--- src/rtl/multi_freq_counter.sv ---
// multi_freq_counter
// Measures high time, low time and rising-to-rising period of NUM_CH
// asynchronous inputs in CLK cycles. Each channel has its own synchroniser,
// saturating counters, stale/timeout flag, valid strobes and a
// power-of-two period average. Channels share nothing but CLK, RST_N and EN.
// SYNC_STAGES must be at least 2.
module multi_freq_counter #(
  parameter int NUM_CH      = 4,
  parameter int CNT_W       = 24,
  parameter int SYNC_STAGES = 2,
  parameter int AVG_LOG2    = 2
) (
  input  logic                    CLK,
  input  logic                    RST_N,
  input  logic                    EN,
  input  logic [NUM_CH-1:0]       FREQ_IN,
  output logic [NUM_CH*CNT_W-1:0] TIME_HIGH,
  output logic [NUM_CH*CNT_W-1:0] TIME_LOW,
  output logic [NUM_CH*CNT_W-1:0] PERIOD,
  output logic [NUM_CH*CNT_W-1:0] PERIOD_AVG,
  output logic [NUM_CH-1:0]       VALID,
  output logic [NUM_CH-1:0]       AVG_VALID,
  output logic [NUM_CH-1:0]       STALE
);

  // The accumulator holds up to 2^AVG_LOG2 full-scale periods without overflow.
  localparam int ACC_W = CNT_W + AVG_LOG2;
  // Averaging slot counter needs at least one bit even when AVG_LOG2 is 0.
  localparam int AC_W  = (AVG_LOG2 > 0) ? AVG_LOG2 : 1;
  localparam int AVG_N = 1 << AVG_LOG2;

  localparam logic [CNT_W-1:0] CNT_MAX = {CNT_W{1'b1}};

  // Saturating increment: sticks at full scale instead of wrapping.
  function automatic logic [CNT_W-1:0] sat_inc(input logic [CNT_W-1:0] v);
    return (v == CNT_MAX) ? v : v + CNT_W'(1);
  endfunction

  // Power-of-two mean with truncation toward zero.
  function automatic logic [CNT_W-1:0] avg_div(input logic [ACC_W-1:0] a);
    return CNT_W'(a >> AVG_LOG2);
  endfunction

  for (genvar c = 0; c < NUM_CH; c++) begin : g_ch

    logic [SYNC_STAGES-1:0] sync_p0;
    logic                   s_p1;
    logic                   s;
    logic                   rise;
    logic                   fall;

    logic [CNT_W-1:0]       hi_cnt;
    logic [CNT_W-1:0]       lo_cnt;
    logic [CNT_W-1:0]       per_cnt;
    logic [ACC_W-1:0]       acc;
    logic [AC_W-1:0]        avg_cnt;
    logic                   armed;

    logic [CNT_W-1:0]       th_q;
    logic [CNT_W-1:0]       tl_q;
    logic [CNT_W-1:0]       per_q;
    logic [CNT_W-1:0]       avg_q;
    logic                   vld_p1;
    logic                   avld_p1;
    logic                   stale_q;

    logic                   timeout;
    logic                   avg_last;
    logic [ACC_W-1:0]       acc_sum;

    // s is the last synchroniser flop; s_p1 is s one cycle later.
    assign s        = sync_p0[SYNC_STAGES-1];
    assign rise     = s & ~s_p1;
    assign fall     = ~s & s_p1;
    // A full-scale period counter means the input has gone quiet too long.
    assign timeout  = (per_cnt == CNT_MAX);
    assign avg_last = (avg_cnt == AC_W'(AVG_N - 1));
    assign acc_sum  = acc + ACC_W'(per_cnt);

    // Input synchroniser and edge-detect delay; runs whether or not EN is set.
    always_ff @(posedge CLK) begin
      if (!RST_N) begin
        sync_p0 <= '0;
        s_p1    <= 1'b0;
      end else begin
        sync_p0 <= {sync_p0[SYNC_STAGES-2:0], FREQ_IN[c]};
        s_p1    <= s;
      end
    end

    // Saturating high/low/period counters; restarted on the edges that begin each interval.
    always_ff @(posedge CLK) begin
      if (!RST_N || !EN) begin
        hi_cnt  <= '0;
        lo_cnt  <= '0;
        per_cnt <= '0;
      end else if (rise) begin
        hi_cnt  <= CNT_W'(1);
        per_cnt <= CNT_W'(1);
      end else if (fall) begin
        lo_cnt  <= CNT_W'(1);
        per_cnt <= sat_inc(per_cnt);
      end else begin
        per_cnt <= sat_inc(per_cnt);
        if (s) begin
          hi_cnt <= sat_inc(hi_cnt);
        end else begin
          lo_cnt <= sat_inc(lo_cnt);
        end
      end
    end

    // Arm/timeout control, result capture, averaging and one-cycle strobes.
    always_ff @(posedge CLK) begin
      if (!RST_N) begin
        armed   <= 1'b0;
        acc     <= '0;
        avg_cnt <= '0;
        th_q    <= '0;
        tl_q    <= '0;
        per_q   <= '0;
        avg_q   <= '0;
        vld_p1  <= 1'b0;
        avld_p1 <= 1'b0;
        stale_q <= 1'b0;
      end else begin
        vld_p1  <= 1'b0;
        avld_p1 <= 1'b0;
        if (!EN) begin
          armed   <= 1'b0;
          acc     <= '0;
          avg_cnt <= '0;
        end else if (timeout) begin
          // Results hold; a rise in this same cycle still counts as the re-arming rise.
          stale_q <= 1'b1;
          armed   <= rise;
          acc     <= '0;
          avg_cnt <= '0;
        end else begin
          if (rise) begin
            armed <= 1'b1;
            if (armed) begin
              tl_q    <= lo_cnt;
              per_q   <= per_cnt;
              vld_p1  <= 1'b1;
              stale_q <= 1'b0;
              if (avg_last) begin
                avg_q   <= avg_div(acc_sum);
                avld_p1 <= 1'b1;
                acc     <= '0;
                avg_cnt <= '0;
              end else begin
                acc     <= acc_sum;
                avg_cnt <= avg_cnt + AC_W'(1);
              end
            end
          end
          if (fall && armed) begin
            th_q <= hi_cnt;
          end
        end
      end
    end

    assign TIME_HIGH[c*CNT_W +: CNT_W]  = th_q;
    assign TIME_LOW[c*CNT_W +: CNT_W]   = tl_q;
    assign PERIOD[c*CNT_W +: CNT_W]     = per_q;
    assign PERIOD_AVG[c*CNT_W +: CNT_W] = avg_q;
    assign VALID[c]                     = vld_p1;
    assign AVG_VALID[c]                 = avld_p1;
    assign STALE[c]                     = stale_q;

  end : g_ch

endmodule

--- config.mk ---
export PLATFORM = ihp-sg13g2
export DESIGN_NAME = multi_freq_counter
export DESIGN_NICKNAME = d
export VERILOG_FILES = /design/src/rtl/multi_freq_counter.sv
export SDC_FILE = /design/constraint.sdc
export NUM_CORES = 2
export LEC_CHECK = 0
export ABC_AREA = 1
export ABC_CLOCK_PERIOD_IN_PS = 2750
export BUFFER_PORTS_ARGS = -buffer_cell sg13g2_buf_2
export CAP_MARGIN = 10
export CORE_MARGIN = 24
export CORE_UTILIZATION = 25
export CTS_CLUSTER_DIAMETER = 150
export DETAILED_ROUTE_END_ITERATION = 8
export PLACE_DENSITY_LB_ADDON = 0.1
export SLEW_MARGIN = 40
export SYNTH_ARGS = -nofsm -noshare
export SYNTH_HDL_FRONTEND = slang
export SYNTH_SLANG_ARGS = --single-unit
export TNS_END_PERCENT = 10
--- constraint.sdc ---
create_clock -name CLK -period 2.75 [get_ports CLK]
set_input_delay 0.825 -clock CLK [delete_from_list [all_inputs] [get_ports CLK]]
set_output_delay 0.825 -clock CLK [all_outputs]
set_load 0.02 [all_outputs]
Yosys cells after proc, flatten, opt, wreduce, memory -nomap -nowiden

Cells that the tools add are included.

Register bits: 812
Bits of input ports: 7
Output and inout bits: 396
Logic and storage cells: 302

Add/subtract/negate cells: 20
Eq/ne operators: 36
Muxes and demuxes: 72
Bitwise logic cells: 38
Reduce and logical (&&, ||, !) cells: 68

Operator list:

| kind                  | count |
|---|---|
| $mux 24               | 16 |
| $add 24x1->24 const B | 12 |
| $eq 24x24->1 const B  | 12 |
| $add 26x24->26        | 4 |
| $mux 26               | 4 |
| $reduce_and 3->1      | 20 |
| $mux 1                | 48 |
| $ne 2x2->1 const B    | 16 |
| $not 1->1             | 30 |
| $reduce_bool 2->1     | 12 |
| $reduce_and 5->1      | 4 |
| $reduce_or 5->1       | 4 |
| $reduce_and 4->1      | 4 |
| $reduce_or 4->1       | 4 |
| $reduce_or 3->1       | 4 |
| $reduce_and 2->1      | 5 |
| $add 2x1->2 const B   | 4 |
| $and 1x1->1           | 8 |
| $eq 2x2->1 const B    | 4 |
| $mux 2                | 4 |
| $ne 2x1->1 const B    | 4 |
| $reduce_or 2->1       | 4 |
| $logic_and 1x1->1     | 4 |
| $logic_not 1->1       | 2 |
| $logic_or 1x1->1      | 1 |

Longest topological paths before layout

Depth in word-level cells: 5
Gate-level depth with buffers: 37
Mapped depth without buffers: 36

Worst setup path before layout

No wires, ideal clock.

Path kind: register -> register
From: register g_ch[0].lo_cnt[1]
To: register g_ch[0].lo_cnt[16]
Setup time: 0.118 ns
Data arrival time: 2.258 ns
Required time: 2.632 ns
Path slack: 0.373 ns
Cell stages (with the launch flop): 36
Buffers on the path: 2
Period minus slack after synthesis: 2.377 ns
Cell sequence: dfrbpq_1 nand2_2 nor2_2 inv_2 nor2_2 inv_2 nor2_2 inv_2 nor2_2 inv_4 nor2_2 inv_2 nor2_2 inv_4 nor2_2 inv_2 nor2_2 inv_4 nor2_2 inv_4 nor2_2 inv_4 nor2_2 nand2_2 nor2_2 nand2_2 nor2_2 nand2_2 nor3_2 nand4_1 nand2_2 buf_8 inv_8 buf_16 o21ai_1 and3_1

Cells in the longest elaborated chain, start to end: 4
Elaborated cells between the ends (all ways): 7
Classes of those cells: 1 x add/sub; 2 x eq/ne; 3 x mux; 1 x reduce/logical

RTL lines:

| item                   | RTL line | source |
|---|---|---|
| start, declared        | 53       | `logic [CNT_W-1:0] lo_cnt;` |
| start signal, assigned | 108      | `lo_cnt <= sat_inc(lo_cnt);` |
| $add 24x1->24          | 36       | `return (v == CNT_MAX) ? v : v + CNT_W'(1);` |
| $mux 24                | 36       |  |
| $mux 24                | 105      | `if (s) begin` |
| $mux 24                | 100      | `end else if (fall) begin` |

Parallel ways exist; a longest one is shown, timed or not. The select of a mux whose other input is x is not followed.
A chain may end at the register's enable or synchronous reset.

Worst setup path after layout

From: register g_ch[3].lo_cnt[1]
To: register g_ch[3].lo_cnt[1]

Cells in the longest elaborated chain, start to end: 4
Elaborated cells between the ends (all ways): 7
Classes of those cells: 1 x add/sub; 2 x eq/ne; 3 x mux; 1 x reduce/logical

RTL lines:

| item                   | RTL line |
|---|---|
| start, declared        | 53 |
| start signal, assigned | 108 |
| $add 24x1->24          | 36 |
| $mux 24                | 36 |
| $mux 24                | 105 |
| $mux 24                | 100 |

Parallel ways exist; a longest one is shown, timed or not. The select of a mux whose other input is x is not followed.

==> reports/qor.txt <==
Max-fanout violation count = 1
Max Clock Freq = 0.366 GHz
Vias = 33100
Vias in the first global route = 35100
CORE AREA = 290000 um2
Root buf cell = buf_16
Post-DRT Antenna Nets = 0
TNS Setup = 0 ps
Max-slew headroom = 79.3%
# nets final = 6360
Clock sink count = 812
CP top delay family = buffers and inverters
Worst-path clk slew = 30 ps
Hold Crit Class = register to register
GP Congestion = 0.503
Nature of the critical path endpoint = register
CTS HTree Levels = 4
Fin Hold WS = 265 ps
Overall power = 27.2 mW
Top Ports = 403
Chip width = 589 um
Status = finished with violations
Tot GR Track Use = 6.26%
Initial antenna violation count = 1
Metal3 wire len = 81500 um
Largest net degree at the start of global routing = 17
Metal2 Wirelength = 89300 um
RSZ-0062 raised after global routing = yes
Setup crit start kind = register
Worst setup margin = 17.7 ps
N_taps = 0
Slowest stage delay, CP = 190 ps
Worst-Margin Slew = 520 ps
Port bufs = 402
Via/cell ratio = 5.20
Crit Path Category = register to register
CP Max Fanout = 3
Clock Latency Late Sink = 380 ps
Area delta synth->final = 23.5%
Clock Path Buffers = 3
Hold buffer count at CTS = 0
Final Max Slew Viols = 0
Drt total wl = 172000 um
Full die area = 347000 um2
Rows = 142
DRT iter0 DRCs = 1056
Starting Density = 25.2%
Share of cells above drive strength 1 = 14.4%
#FFs+latches synth = 812
CTS tree = built
Lkg Pwr = 12800 nW
Top cells by count, synth = 812 x dfrbpq_1, 650 x a21oi_1, 627 x inv_1
Synth Cell Area = 73100 um2
Die Span Y = 589 um
Max cap viols = 0
Minimum clock period = 2730 ps
Diode count = 0
CP required = 3000 ps
Fin util = 31.1%
Post-synth top area cell = dfrbpq_1
Register area = 39800 um2
HPWL after DPL = 137000 um
Metal4 wire length = 888 um
Endpoints failing setup = 0
DRC = 0
Place WS = -7.17 ps
Multi-input logic area = 27000 um2
Ranking of synthesized cells by area = dfrbpq_1 54%, a21oi_1 8.1%, nand2_1 6.0%, o21ai_1 5.1%, inv_1 4.7%
Wire per inst = 27.0 um
Syn avg cell area = 15.1 um2
Seq/Total Area, Yosys = 54.4%
Ys Warns = 1
Crit path from = g_ch[3].lo_cnt[1]
Most common cell in the netlist = dfrbpq_1
Top_reg_cell synth = dfrbpq_1
Global-route wire length before repair = 254000 um
Failing checks = fanout limit
Pre-antenna DRT Iters = 5
Hold Crit Start = g_ch[3].sync_p0[0]
Syn Inst Count = 4829
TritonCTS Buffers = 119
PD cells = 301 nW/um2
Final hold violation count = 0
Synth cell types = 38
Reg2reg start = g_ch[3].lo_cnt[1]
Crit path DAT = 2980 ps
Slowest-stage cell, CP = dfrbpq_2
CP Buf/Inv Count = 32
Clock skew = 12.6 ps
VDD IR max = 14500 uV
Overflow after GRT = 0
Fillers = 19600
Period utilization = 99.4%
Top cell type's share of synthesized area = 54.4%
Crit path top cell by count = buf_1
## cell families (layout without fill, tap and decap cells)
group           after synthesis  in the layout  share of synthesized area [%]
other cells                   1            812                        0.00992
buf+inv                    1000           1724                           9.17
flops                       812            812                           54.4
compound gates             1119           1119                           14.2
xor+xnor                     86             86                           1.71
simple gates               1811           1811                           20.5
## layer usage
metal | track usage, % | vias to the layer above | share of wire, %
Metal3 | 11.1 | 130 | 47
Metal4 | 0.00355 | 0 | 0.52
Metal5 | 0 | - | 0
Metal2 | 14.2 | 14500 | 52
Metal1 | - | 18500 | -
## final cells by class
cell class	count	share of cell area (%)
clock inverters	3	0.0201
repair buffers	908	8.63
tie cells	812	6.52
multi-input cells	3016	29.9
clock buffers	129	6.48
inverters	684	4.34
flip-flops and latches	812	44.1
## what timing repair did
item,in CTS,in global routing
gates resized for setup,1,166
endpoints found under the setup margin,8,384
endpoints found under the hold margin,0,0
pin swaps,0,57
setup buffers,0,122
## worst reg2reg max path: cells and delay by family (launching register included)
| family | cells | stage delay, ps |
|---|---|---|
| AO/OA/AOI/OAI | 1 | 50 |
| buffers and inverters | 32 | 2190 |
| flip-flops | 1 | 190 |
| AND/OR/NAND/NOR | 2 | 150 |
## placed cells by master (no fill, tap or decap), drive strengths merged
master,Yosys,layout
dfrbpq,812,812
a22oi,23,23
nor2b,85,85
nand2,649,649
xor2,38,38
nor4,22,22
tiehi,1,812
a21oi,654,654
nand3,110,110
and3,9,9
inv,684,687
a221oi,13,13
and2,22,22
nand3b,12,12
a21o,21,21
nor2,503,503
o21ai,408,408
or2,1,1
xnor2,48,48
buf,315,1037
nand4,40,40
nor3,249,249
nand2b,109,109
## through the flow
| step | cells | area [um2] |
|---|---|---|
| after floorplan | 5640 | 79000 |
| after global placement | 6112 | 82900 |
| final | 6364 | 90300 |
| after detailed placement | 6112 | 82900 |
| after CTS | 6244 | 88800 |
| after global routing | 6364 | 90300 |
## where the power goes
part           switching (mW)  internal [mW]
sequential             0.0198           16.1
clock                    3.76           6.80
combinational           0.394          0.107
## flip-flops by register name, indices dropped and copies added, names as in the netlist
name	count
g_ch.tl_q	96
g_ch.hi_cnt	96
g_ch.lo_cnt	96
g_ch.per_cnt	96
g_ch.armed	4
g_ch.th_q	96
g_ch.avg_cnt	8
g_ch.sync_p0	8
g_ch.acc	104
g_ch.per_q	96
g_ch.vld_p1	4
g_ch.s_p1	4
g_ch.stale_q	4
g_ch.avld_p1	4
g_ch.avg_q	96
## final timing paths
kind              cells past startpoint  slack (ps)                  to
setup reg to reg                     35          20   g_ch[3].lo_cnt[1]
hold reg to reg                       2         260  g_ch[3].sync_p0[1]
hold / removal                        2         260  g_ch[3].sync_p0[1]
setup / recovery                     35          20   g_ch[3].lo_cnt[1]
Power figures use the tool's default switching activity.
